<file path="config.mk">
export PLATFORM = ihp-sg13g2
export DESIGN_NAME = dmem_arbiter
export DESIGN_NICKNAME = d
export VERILOG_FILES = /design/src/rtl/dmem_arbiter.sv
export SDC_FILE = /design/constraint.sdc
export NUM_CORES = 1
export LEC_CHECK = 0
export BUFFER_PORTS_ARGS = -buffer_cell sg13g2_buf_2
export CORE_MARGIN = 30
export CORE_UTILIZATION = 44
export DETAILED_ROUTE_END_ITERATION = 7
export PLACE_DENSITY = 0.82
export SYNTH_ARGS = -nofsm -noshare
export SYNTH_HDL_FRONTEND = slang
export SYNTH_SLANG_ARGS = --single-unit
</file>
<file path="constraint.sdc">
create_clock -name clk -period 2.9 [get_ports clk]
set_input_delay 0.58 -clock clk [delete_from_list [all_inputs] [get_ports clk]]
set_output_delay 0.58 -clock clk [all_outputs]
set_load 0.05 [all_outputs]
</file>
<file path="src/rtl/dmem_arbiter.sv">
// Two-requester round-robin arbiter in front of a single-port 32-bit data memory.
// Latency: grant and memory drive are combinational; the response is registered one cycle after accept.
// Backpressure: ready is a combinational grant, locked owners exclude the other side, and reset forces every ready low.
// Ports: clk/rst; r0_*/r1_* requester channels (valid/ready/we/lock/addr/wdata and
//        rsp_valid/rsp_data/rsp_err); mem_addr/mem_wdata/mem_we/mem_rdata memory side; busy.
module dmem_arbiter #(
  parameter int DEPTH    = 1024,
  parameter int LOCK_MAX = 8
) (
  input  logic        clk,
  input  logic        rst,
  input  logic        r0_valid,
  output logic        r0_ready,
  input  logic        r0_we,
  input  logic        r0_lock,
  input  logic [31:0] r0_addr,
  input  logic [31:0] r0_wdata,
  output logic        r0_rsp_valid,
  output logic [31:0] r0_rsp_data,
  output logic        r0_rsp_err,
  input  logic        r1_valid,
  output logic        r1_ready,
  input  logic        r1_we,
  input  logic        r1_lock,
  input  logic [31:0] r1_addr,
  input  logic [31:0] r1_wdata,
  output logic        r1_rsp_valid,
  output logic [31:0] r1_rsp_data,
  output logic        r1_rsp_err,
  output logic [31:0] mem_addr,
  output logic [31:0] mem_wdata,
  output logic        mem_we,
  input  logic [31:0] mem_rdata,
  output logic        busy
);

  typedef enum logic [1:0] {IDLE, OWN0, OWN1} state_t;

  // hold_cnt only ever reaches LOCK_MAX-1
  localparam int HW = (LOCK_MAX > 1) ? $clog2(LOCK_MAX) : 1;

  state_t        state, state_nx;
  logic          last, last_nx;        // 1: requester 1 was served last
  logic [HW-1:0] hold_cnt, hold_nx;

  logic          grant0, grant1, grant;
  logic          sel_we, sel_lock, sel_oor;
  logic [31:0]   sel_addr, sel_wdata;

  // State register
  always_ff @(posedge clk or posedge rst) begin
    if (rst) begin
      state    <= IDLE;
      last     <= 1'b1;
      hold_cnt <= '0;
    end else begin
      state    <= state_nx;
      last     <= last_nx;
      hold_cnt <= hold_nx;
    end
  end

  // Next-state logic
  always_comb begin
    state_nx = state;
    last_nx  = last;
    hold_nx  = hold_cnt;
    if (grant) begin
      // LOCK_MAX-1 is the last count that still allows another locked transfer
      if (sel_lock && (hold_cnt < HW'(LOCK_MAX - 1))) begin
        state_nx = grant0 ? OWN0 : OWN1;
        hold_nx  = hold_cnt + HW'(1);
      end else begin
        state_nx = IDLE;
        hold_nx  = '0;
        last_nx  = grant1;
      end
    end else if (state == OWN0) begin
      // owner went idle: release, costing one bubble cycle
      state_nx = IDLE;
      hold_nx  = '0;
      last_nx  = 1'b0;
    end else if (state == OWN1) begin
      state_nx = IDLE;
      hold_nx  = '0;
      last_nx  = 1'b1;
    end
  end

  // Output logic: grant selection and memory drive
  always_comb begin
    grant0 = 1'b0;
    grant1 = 1'b0;
    if (!rst) begin
      case (state)
        IDLE: begin
          grant0 = r0_valid & (~r1_valid | last);
          grant1 = r1_valid & (~r0_valid | ~last);
        end
        OWN0:    grant0 = r0_valid;
        OWN1:    grant1 = r1_valid;
        default: ;
      endcase
    end
    grant     = grant0 | grant1;
    sel_addr  = 32'd0;
    sel_wdata = 32'd0;
    sel_we    = 1'b0;
    sel_lock  = 1'b0;
    if (grant0) begin
      sel_addr  = r0_addr;
      sel_wdata = r0_wdata;
      sel_we    = r0_we;
      sel_lock  = r0_lock;
    end else if (grant1) begin
      sel_addr  = r1_addr;
      sel_wdata = r1_wdata;
      sel_we    = r1_we;
      sel_lock  = r1_lock;
    end
    // full 32-bit compare: addresses past DEPTH never alias onto low words
    sel_oor   = sel_addr >= 32'(DEPTH);
    mem_addr  = sel_addr;
    mem_wdata = sel_wdata;
    mem_we    = grant & sel_we & ~sel_oor;
    r0_ready  = grant0;
    r1_ready  = grant1;
    busy      = state != IDLE;
  end

  // Registered responses, one cycle after accept
  always_ff @(posedge clk or posedge rst) begin
    if (rst) begin
      r0_rsp_valid <= 1'b0;
      r0_rsp_err   <= 1'b0;
      r0_rsp_data  <= 32'd0;
      r1_rsp_valid <= 1'b0;
      r1_rsp_err   <= 1'b0;
      r1_rsp_data  <= 32'd0;
    end else begin
      r0_rsp_valid <= grant0;
      r0_rsp_err   <= grant0 & sel_oor;
      r0_rsp_data  <= (grant0 & ~sel_we & ~sel_oor) ? mem_rdata : 32'd0;
      r1_rsp_valid <= grant1;
      r1_rsp_err   <= grant1 & sel_oor;
      r1_rsp_data  <= (grant1 & ~sel_we & ~sel_oor) ? mem_rdata : 32'd0;
    end
  end

endmodule

</file>
# --- Word-level counts from Yosys, hierarchy flattened ---
# Cells that the tools add are included.
totals:
  n_memories: 0
  in_bits: 168
  elab_cells: 65
  out_inout_bits: 136
  mem_bits_ro: 0
  latchBits: 0
  register_bits: 74
  mem_bits_rw: 0
classes:
  shift: 0
  reduce_logical: 5
  mul: 0
  n_lt_le_gt_ge: 2
  mux: 27
  n_eq_ne: 3
  n_div: 0
  n_bitwise: 18
  n_addsub: 1
ops:
  columns: ["operator", "count"]
  rows:
  - ["32-bit two-way mux", 6]
  - ["32-bit by 11-bit greater-or-equal comparator with 1-bit output (second input constant)", 1]
  - ["3-bit two-way mux", 4]
  - ["1-bit AND", 10]
  - ["1-bit two-way mux", 10]
  - ["2-bit two-way mux", 5]
  - ["1-bit inverter", 5]
  - ["1-bit case mux with 2 select lines", 2]
  - ["3-bit by 1-bit adder with 3-bit output (second input constant)", 1]
  - ["3-bit less-than comparator (second input constant)", 1]
  - ["1-bit bitwise OR", 3]
  - ["3-bit nonzero test", 1]
  - ["2-bit by 1-bit equality test with 1-bit output (second input constant)", 1]
  - ["2-bit equality test (second input constant)", 1]
  - ["2-bit zero test", 1]
  - ["2-bit != test (second input constant)", 1]
  - ["2-bit AND reduction", 1]
  - ["2-bit nonzero test", 1]
  - ["1-bit logical AND", 1]

# --- Logic depth before layout (Yosys ltp) ---
# Gate-level depths: netlist of the first run.
logic_depth:
  depth_word: 11
  ltp_mapped: 9
  depth_no_buf: 6

# --- Worst setup path after synthesis of the first run ---
# OpenSTA, ideal clock, no wires.
synth_path:
  path_kind: "input -> output"
  startpoint: "in r1_valid"
  endpoint: "out mem_we"
  required_ns: 2.320
  slack_ns: 0.450
  t_arrival_ns: 1.870
  path_stages: 6
  path_buffers: 0
  cell_sequence: "nand3b_1 -> nand3_1 -> inv_1 -> a22oi_1 -> inv_1 -> nor4_1"
synth_via:
  elab_chain_cells: 9
  word_cells_on_any_way: 17
  classes_between: "order compare (1); mux (8); bitwise (8)"
synth_lines:
  columns: ["item", "line_no", "text"]
  rows:
  - ["from (decl)", "21", "input logic r1_valid,"]
  - ["1-bit inverter", "97", "grant0 = r0_valid & (~r1_valid | last);"]
  - ["1-bit bitwise OR", "97", null]
  - ["1-bit AND", "97", null]
  - ["1-bit case mux with 2 select lines", "95", "case (state)"]
  - ["1-bit two-way mux", "94", "if (!rst) begin"]
  - ["32-bit two-way mux *", "110", "if (grant0) begin"]
  - ["via mem_addr[20]", "30", "output logic [31:0] mem_addr,"]
  - ["32-bit by 11-bit greater-or-equal comparator with 1-bit output *", "122", "sel_oor = sel_addr >= 32'(DEPTH);"]
  - ["1-bit inverter *", "125", "mem_we = grant & sel_we & ~sel_oor;"]
  - ["1-bit AND *", "125", null]
  - ["to (decl)", "32", "output logic mem_we,"]
# The timed path passes the listed nets; every way through them passes the cells marked *.

# --- Final worst setup path of the first run ---
layout_path:
  startpoint: "in r0_valid"
  endpoint: "out mem_wdata[19]"
layout_via:
  elab_chain_cells: 7
  word_cells_on_any_way: 10
  classes_between: "mux (6); bitwise (4)"
layout_lines:
  columns: ["item", "line_no", "text"]
  rows:
  - ["from (decl)", "12", "input logic r0_valid,"]
  - ["1-bit inverter", "98", "grant1 = r1_valid & (~r0_valid | ~last);"]
  - ["1-bit bitwise OR", "98", null]
  - ["1-bit AND", "98", null]
  - ["1-bit case mux with 2 select lines", "95", null]
  - ["1-bit two-way mux", "94", null]
  - ["32-bit two-way mux", "115", "end else if (grant1) begin"]
  - ["32-bit two-way mux *", "110", null]
  - ["to (decl)", "31", "output logic [31:0] mem_wdata,"]
# Every way passes the cells marked *; elsewhere a longest branch is shown, timed or not.

==> key figures, run 1 <==
Worst setup path
  • Crit path max fanout: 8
  • Critical path startpoint category: input port
  • Crit Path Category: input port to output port
  • Crit path arrival time: 1950 ps
  • Worst EP required: 2320 ps
  • Worst setup EP type: output port

Routing
  • Drt total wl: 26.6 mm
  • DRC errors left: 0
  • Iter 0 DRT Violations: 384
  • 1st-pass router iterations: 4
  • Drt via density: 5.62
  • Routed Metal4 length: 833 microns
  • Routed vias: 4464
  • DRT Metal2 WL: 12.4 mm
  • Post-route antenna net violation count: 0
  • Routed wl Metal3: 13.3 mm
  • DR WL/cell: 33.5 microns

Synthesis
  • Register area share after synthesis: 50.1%
  • Dominant cell type by area after synthesis: dfrbpq_1
  • Synthesized Nets: 607
  • Netlist cell types: 25
  • Synthesized area per cell: 16.5 sq um
  • Top-area cell type share of the netlist area: 50.1%
  • Primary FF master, synth: dfrbpq_1
  • Synth warnings: 1
  • Top post-synthesis cells by area: dfrbpq_1 (50%), nor3_2 (14%), a22oi_1 (9.7%)
  • Syn Inst Count: 439
  • Mapped Area: 0.00724 sq mm
  • Synth Register Bits: 74

Clocking
  • Clock sink total: 74
  • CTS tree: done
  • Clock slew at reported path FFs: 30 ps
  • CTS max path bufs: 2
  • CTS root buf: buf_4
  • Post-CTS Hold Buffers: 0
  • Htree depth: 4
  • TritonCTS Buffers: 17
  • Post-cts repair resize count: 0
  • Setup Fix Bufs, Post-CTS: 0
  • Skew-Pair Late Insertion Delay: 330 ps

Pwr
  • P_int: 1.86 mW
  • Power Density: 206 mW/mm^2
  • Worst IR drop on VDD: 3.45 mV
  • Lkg Pwr: 419 nW
  • Switching power: 306 uW
  • Switching Fraction: 14.1%
  • Clock share of power: 31.4%
  • Logic pwr share: 5.0%
  • Register share of total power: 63.6%
  • Total power draw: 2.16 mW

Final layout
  • # fillers: 780
  • Layout cell share with drive strength beyond 1: 48.7%
  • N_diodes: 0
  • Area growth syn-to-layout: 45.1%
  • Most frequent cells in the layout: buf_2 (305), inv_1 (80), dfrbpq_1 (74)
  • Final core occ: 66.0%
  • Layout Nets: 958
  • Most common cell after layout, fill and taps aside: buf_2
  • Post-route cell area: 0.0105 sq mm

GRT
  • First-pass GRT wire length: 37.4 mm
  • Initial antenna violation count: 0
  • Total global routing overflow: 0
  • Gr usage total: 9.68%
  • Number of global-route vias before repair: 4651
  • Largest net degree at the start of global routing: 17

Floorplan
  • Die Y: 188 microns
  • FP Rows: 33
  • I/O pin count: 304
  • DIE WIDTH: 188 microns
  • Core ar.: 0.0159 sq mm
  • Tap Count: 0
  • Die area: 0.0355 sq mm
  • Initial Utilization: 45.5%

STA
  • Clk_skew: 4.04 ps
  • Final setup fails: 0
  • Least-Margin Pin Slew: 426 ps
  • RSZ-0062 raised after global routing: false
  • Hold_ws: 327 ps
  • Setup_tns: 0 ps
  • Min Tclk post-route: 2530 ps
  • Max-fanout violation count: 1
  • Max Clk Rate: 396 MHz
  • Fin. Hold Viols: 0
  • Slew Limit Fails: 0
  • Final worst-path cycle share: 87.1%
  • Slew headroom: 83.0%

Placed design
  • Port bufs: 303
  • Dpl cell area: 0.0101 sq mm
  • DP Wirelength: 23.3 mm
  • Gpl congestion: 0.661

Hold path
  • Min-delay worst type: flip-flop to flip-flop

Run status
  • Failing checks: max-fanout violations
  • Status: finished, violations left

Flow run
  • Max-cap viol count: 0
==> power by group through the flow <==
| stage | sequential, mW | combinational [mW] | clock (mW) |
|---|---|---|---|
| 6_report | 1.38 | 0.109 | 0.679 |
| 5_1_grt | 1.37 | 0.116 | 0.736 |
| 4_1_cts | 1.38 | 0.108 | 0.694 |
| 3_5_place_dp | 1.39 | 0.107 | 0 |
| 3_3_place_gp | 1.39 | 0.104 | 0 |
| 2_1_floorplan | 1.39 | 0.0137 | 0 |
==> Yosys cell counts, types with 3 or more instances <==
library cell and instances:
a22oi_1 65, buf_4 8, buf_8 5, nand3_1 6
nor4_1 10, a21oi_1 5, a21o_1 4, nand2_1 72
buf_1 17, buf_2 6, o21ai_1 7, inv_1 74
dfrbpq_1 74, and2_1 3, nor3_2 60, nor3_1 9
==> area by class of cell <==
type	count	area [sq um]	area share, %
clock inverters	6	32.7	0.311
inverters	74	403	3.83
repair buffers	368	3250	31.0
multi-input cells	255	2800	26.7
flip-flops and latches	74	3630	34.5
clock buffers	17	392	3.73
==> flip-flops by register name, summed over array words and instances, names as in the netlist <==
signal        count
r0_rsp_valid      1
hold_cnt          3
r1_rsp_valid      1
r0_rsp_err        1
last              1
r0_rsp_data      32
state             2
r1_rsp_err        1
r1_rsp_data      32
==> stage by stage <==
step | std cells | setup WS (ps)
2_1_floorplan | 439 | 450
4_1_cts | 794 | 375
6_report | 794 | 374
5_1_grt | 794 | 213
3_5_place_dp | 771 | 381
3_3_place_gp | 771 | 486
==> routing by layer <==
metal	GRT usage [%]	part of all wire [%]	vias to the layer above
Metal4	0.136	3.1	0
Metal3	17.0	50	145
Metal1	-	-	2248
Metal5	0	0	-
Metal2	22.1	47	2071
==> kinds of logic (layout without fill, tap and decap cells) <==
group	after synthesis	after routing	share of synthesized area, %
compound gates	81	81	11.9
simple gates	173	173	26.5
mux	1	1	0.251
flops	74	74	50.1
buf+inv	110	465	11.3
==> worst max-delay path, stage by stage <==
cell	delay, ps
buf_2	70
nor2b_2	120
nand3_1	150
inv_1	150
buf_1	180
buf_1	190
buf_1	210
a22oi_1	100
inv_1	50
buf_2	150
==> worst paths after layout <==
check	from	endpoint	slack, ps	cells past startpoint
worst min-delay path	hold_cnt[2]	hold_cnt[2]	330	1
min in group asynchronous	rst	r0_rsp_valid	560	2
worst max-delay path	r0_valid	mem_wdata[19]	370	10
worst max register to register	state[0]	r0_rsp_data[19]	1010	9
max in group asynchronous	rst	r1_rsp_data[19]	1570	5
worst min register to register	hold_cnt[2]	hold_cnt[2]	330	1
(Power assumes the default switching activity.)
==> run 2, diff against run 1 <==
- PLACE_DENSITY: 0.82 -> not set
- PLACE_DENSITY_LB_ADDON: not set -> 0.3
- RECOVER_POWER: not set -> 50
- SKIP_CTS_REPAIR_TIMING: not set -> 1
==> key figures, run 2 (synthesized netlist as in run 1, its figures left out) <==
Run status
  • Status: finished, violations left
  • Failing checks: max-fanout violations

Routing
  • Drt total wl: 26.9 mm (+1.1%)
  • DRT Metal2 WL: 12.7 mm (+2.0%)
  • 1st-pass router iterations: 4 (unchanged)
  • DR WL/cell: 33.8 microns (+1.0%)
  • Iter 0 DRT Violations: 286 (-26%)
  • DRC errors left: 0 (unchanged)
  • Drt via density: 5.55 (-1.3%)
  • Post-route antenna net violation count: 0 (unchanged)
  • Routed vias: 4413 (-1.1%)
  • Routed wl Metal3: 13.5 mm (+1.2%)
  • Top sig layer: Metal5
  • Routed Metal4 length: 722 microns (-13%)

STA
  • Least-Margin Pin Slew: 450 ps (+24.5 ps)
  • Slew Limit Fails: 0 (unchanged)
  • Clk_skew: 1.79 ps (-2.25 ps)
  • Max-fanout violation count: 1 (unchanged)
  • Slew headroom: 82.0% (-0.98 points)
  • Final setup fails: 0 (unchanged)
  • Hold_ws: 325 ps (-2.35 ps)
  • Max Clk Rate: 392 MHz (-0.96%)
  • Min Tclk post-route: 2550 ps (+24.6 ps)
  • PnR worst setup slack: 349 ps (-24.6 ps)
  • Final worst-path cycle share: 88.0% (+0.85 points)
  • Fin. Hold Viols: 0 (unchanged)
  • Setup_tns: 0 ps (unchanged)
  • RSZ-0062 raised after global routing: false

Final layout
  • Seq. cell area: 0.00363 sq mm (unchanged)
  • Layout Nets: 959 (+0.10%)
  • # fillers: 829 (+6.3%)
  • Layout cell share with drive strength beyond 1: 40.3% (-8.5 points)
  • Area occupied by multi-input gates: 0.00280 sq mm (-0.13%)
  • N_diodes: 0 (unchanged)
  • Final core occ: 65.2% (-0.73 points)
  • Post-route cell area: 0.0104 sq mm (-1.1%)
  • Most frequent cells in the layout: buf_2 (239), buf_1 (126), inv_1 (80)
  • Top flop regs: r0_rsp_data: 32 flops, r1_rsp_data: 32 flops, hold_cnt: 3 flops
  • Most common cell after layout, fill and taps aside: buf_2
  • Area growth syn-to-layout: 43.5%

Clocking
  • CTS root buf: buf_4
  • TritonCTS Buffers: 17 (unchanged)
  • Clock sink total: 74 (unchanged)
  • Clock slew at reported path FFs: 30 ps (about the same)
  • Htree depth: 4 (unchanged)
  • CTS max path bufs: 2 (unchanged)
  • Skew-Pair Late Insertion Delay: 330 ps (about the same)
  • CTS tree: done

GRT
  • Largest net degree at the start of global routing: 17 (unchanged)
  • Total global routing overflow: 0 (unchanged)
  • Gr usage total: 9.77% (+0.084 points)
  • Number of global-route vias before repair: 4587 (-1.4%)
  • First-pass GRT wire length: 37.4 mm (+0.17%)
  • Initial antenna violation count: 0 (unchanged)

Worst setup path
  • R2r setup slk: 950 ps (-60 ps)
  • Worst flop-to-flop path endpoint: r1_rsp_data[13]
  • Crit Path Category: input port to output port
  • Critical path startpoint category: input port
  • R2R cell count: 11 (+2)
  • Worst R2R Start: state[0]
  • Worst EP required: 2320 ps (about the same)
  • Worst setup EP type: output port
  • Crit path arrival time: 1970 ps (+20 ps)
  • Crit path max fanout: 8 (unchanged)

Floorplan
  • Die area: 0.0355 sq mm (unchanged)
  • Initial Utilization: 45.5% (unchanged)
  • FP Rows: 33 (unchanged)
  • Tap Count: 0 (unchanged)
  • I/O pin count: 304 (unchanged)
  • Die Y: 188 microns (unchanged)
  • DIE WIDTH: 188 microns (unchanged)
  • Core ar.: 0.0159 sq mm (unchanged)

Placed design
  • DP Worst Slack: 408 ps (+27.8 ps)
  • Dpl cell area: 0.0101 sq mm (+0.14%)
  • Gpl congestion: 0.678 (+2.6%)
  • DP Wirelength: 23.4 mm (+0.34%)
  • Port bufs: 303 (unchanged)

Flow run
  • Max-cap viol count: 0 (unchanged)

Hold path
  • Cells on Worst Hold Path: 1 (unchanged)
  • Worst Hold End: hold_cnt[2]
  • Min-delay worst type: flip-flop to flip-flop
  • Hold Startpoint: hold_cnt[2]

Pwr
  • Worst IR drop on VDD: 4.21 mV (+22%)
  • Lkg Pwr: 417 nW (-0.63%)
  • Power Density: 210 mW/mm^2 (+1.8%)
-- run 2: area by class of cell --
cell class | count | area share (%)
Inverter | 74 | 3.88
Multi-Input combinational cell | 255 | 26.9
Clock buffer | 17 | 3.77
Clock inverter | 6 | 0.314
Timing Repair Buffer | 369 | 30.2
Sequential cell | 74 | 34.9
-- run 2: worst max-delay path, cell delays in order --
cell and delay, ps:
buf_1 100, nor2b_1 120, nand3_1 160, inv_1 140, buf_1 170, buf_1 190, buf_1 200, a22oi_1 100
inv_1 50, buf_2 160
-- run 2: worst max-delay path by stage --
| stage | from | to | slack [ps] |
|---|---|---|---|
| 2_1_floorplan | r1_valid | mem_we | 450 |
| 3_3_place_gp | r1_valid | mem_wdata[22] | 510 |
| 3_5_place_dp | r1_valid | mem_wdata[22] | 410 |
| 4_1_cts | r1_valid | mem_wdata[22] | 400 |
| 5_1_grt | rst | mem_addr[26] | 230 |
| 6_report | rst | mem_addr[26] | 350 |
-- run 2: per-stage QoR --
step / total power, mW / instances
2_1_floorplan: 1.41 / 439
3_3_place_gp: 1.49 / 772
3_5_place_dp: 1.50 / 772
4_1_cts: 2.19 / 795
5_1_grt: 2.24 / 795
6_report: 2.18 / 795
-- run 2: layer usage --
layer   GRT usage, %  vias up
Metal1             -     2249
Metal2          22.2     2049
Metal3          17.2      113
Metal4         0.185        2
Metal5             0        -
-- run 2: power by group --
group	switching, mW	total [mW]	internal [mW]
Combinational	0.0471	0.108	0.0612
Clock	0.273	0.695	0.421
Sequential	0.000925	1.38	1.37
==> run 3, diff against run 2 <==
- PLACE_DENSITY: not set -> 0.92
- PLACE_DENSITY_LB_ADDON: 0.3 -> not set
- SKIP_LAST_GASP: not set -> 1
==> key figures, run 3 (synthesized netlist as in run 1, its figures left out) <==
Run status
  • Status: finished, violations left
  • Failing checks: max-fanout violations

STA
  • Setup_tns: 0 ps (unchanged)
  • Final setup fails: 0 (unchanged)
  • Final worst-path cycle share: 89.0% (+1.0 points)
  • Min Tclk post-route: 2580 ps (+29.1 ps)
  • Max-fanout violation count: 1 (unchanged)
  • Fin. Hold Viols: 0 (unchanged)
  • Least-Margin Pin Slew: 416 ps (-34.8 ps)
  • Slew Limit Fails: 0 (unchanged)
  • Clk_skew: 9.93 ps (+8.14 ps)
  • Slew headroom: 83.4% (+1.4 points)
  • Max Clk Rate: 388 MHz (-1.1%)
  • RSZ-0062 raised after global routing: false
  • PnR worst setup slack: 320 ps (-29.1 ps)

GRT
  • Grt Metal2 use: 22.4% (+0.26 points)
  • Largest net degree at the start of global routing: 17 (unchanged)
  • Number of global-route vias before repair: 4590 (+0.065%)
  • First-pass GRT wire length: 37.2 mm (-0.50%)
  • Total global routing overflow: 0 (unchanged)
  • Metal3 usage: 16.5% (-0.74 points)
  • Gr usage total: 9.73% (-0.033 points)
  • Initial antenna violation count: 0 (unchanged)
  • Most used routing layer: Metal2
  • Grt Metal4 use: 0.727% (+0.54 points)

Floorplan
  • Die area: 0.0355 sq mm (unchanged)
  • DIE WIDTH: 188 microns (unchanged)
  • Tap Count: 0 (unchanged)
  • Die Y: 188 microns (unchanged)
  • Initial Utilization: 45.5% (unchanged)
  • I/O pin count: 304 (unchanged)
  • FP Rows: 33 (unchanged)
  • Core ar.: 0.0159 sq mm (unchanged)

Hold path
  • Min-delay worst type: flip-flop to flip-flop
  • Cells on Worst Hold Path: 1 (unchanged)
  • Worst Hold End: hold_cnt[2]
  • Hold Startpoint: hold_cnt[2]

Worst setup path
  • Crit path max fanout: 6 (-2)
  • Crit Path Category: input port to output port
  • Worst setup EP type: output port
  • Worst R2R Start: state[0]
  • Critical path startpoint category: input port
  • R2R cell count: 10 (-1)
  • R2r setup slk: 980 ps (+30 ps)
  • Worst EP required: 2320 ps (about the same)
  • Worst flop-to-flop path endpoint: r1_rsp_data[7]
  • Crit path arrival time: 2000 ps (+30 ps)

Placed design
  • Gpl congestion: 0.680 (+0.21%)
  • # placed instances: 773 (+0.13%)
  • DP Worst Slack: 370 ps (-38.0 ps)
  • DP Wirelength: 23.7 mm (+1.4%)
  • Port bufs: 303 (unchanged)

Pwr
  • Total power draw: 2.17 mW (-0.37%)
  • Power Density: 209 mW/mm^2 (-0.18%)
  • Worst IR drop on VDD: 5.57 mV (+32%)
  • Lkg Pwr: 422 nW (+1.3%)

Routing
  • DRC errors left: 0 (unchanged)
  • Drt total wl: 26.7 mm (-0.84%)
  • Drt via density: 5.69 (+2.6%)
  • Routed vias: 4533 (+2.7%)
  • Iter 0 DRT Violations: 276 (-3.5%)
  • Post-route antenna net violation count: 0 (unchanged)
  • DR WL/cell: 33.5 microns (-0.97%)
  • 1st-pass router iterations: 5 (+1)

Final layout
  • Layout Nets: 960 (+0.10%)
  • Final core occ: 65.1% (-0.13 points)
  • Layout cell share with drive strength beyond 1: 39.1% (-1.2 points)
  • # fillers: 791 (-4.6%)
  • Most frequent cells in the layout: buf_2 (232), buf_1 (136), inv_1 (80)
  • Area growth syn-to-layout: 43.2%
  • N_diodes: 0 (unchanged)
  • Most common cell after layout, fill and taps aside: buf_2
  • Top flop regs: r0_rsp_data: 32 flops, r1_rsp_data: 32 flops, hold_cnt: 3 flops
  • Final non-filler cell total: 796 (+0.13%)

Clocking
  • Clock sink total: 74 (unchanged)
  • TritonCTS Buffers: 17 (unchanged)
  • CTS root buf: buf_4
  • Clock slew at reported path FFs: 30 ps (about the same)
  • Skew-Pair Late Insertion Delay: 340 ps (about the same)
  • CTS max path bufs: 2 (unchanged)
  • Htree depth: 4 (unchanged)
  • CTS tree: done

Flow run
  • Max-cap viol count: 0 (unchanged)
==> run 3: cell types whose count changed in the layout (fill, tap and decap cells not counted) <==
cell,change
buf_1,+10
buf_4,-2
buf_2,-7
==> run 3: worst max path at each step <==
stage / startpoint / end
after CTS: r1_valid / mem_addr[11]
after global placement: r1_valid / mem_addr[11]
after detailed placement: r1_valid / mem_addr[11]
after floorplan: r1_valid / mem_we
final: r1_valid / mem_addr[11]
after global routing: r1_valid / mem_addr[11]
==> run 3: report_power, final <==
part,internal (mW),switching (mW),total (mW)
clock,0.421,0.264,0.686
sequential,1.37,0.00104,1.38
combinational,0.0608,0.0476,0.109
total,1.86,0.313,2.17
==> run 3: area by class of cell <==
| type | instances | area, sq um | share of cell area (%) |
|---|---|---|---|
| Sequential cell | 74 | 3630 | 35.0 |
| Timing Repair Buffer | 370 | 3120 | 30.1 |
| Multi-Input combinational cell | 255 | 2800 | 27.0 |
| Inverter | 74 | 403 | 3.88 |
| Clock buffer | 17 | 392 | 3.78 |
| Clock inverter | 6 | 32.7 | 0.315 |
==> run 3: critical path, cell delays in order <==
cell and delay, ps:
buf_1 90, nand2b_1 130, nor2_1 140, nand2_1 110
inv_1 120, buf_1 150, buf_1 160, buf_1 180
a22oi_1 130, inv_1 50, buf_2 140
==> run 3: metal layers <==
layer	wire (microns)	up-vias
Metal5	14	-
Metal4	1520	6
Metal3	12900	234
Metal2	12300	2037
Metal1	-	2256
==> run 3: through the flow <==
step | hold WS (ps) | area, sq um
2_1_floorplan | 301 | 7240
3_3_place_gp | 312 | 10100
3_5_place_dp | 331 | 10100
4_1_cts | 340 | 10500
5_1_grt | 350 | 10400
6_report | 340 | 10400
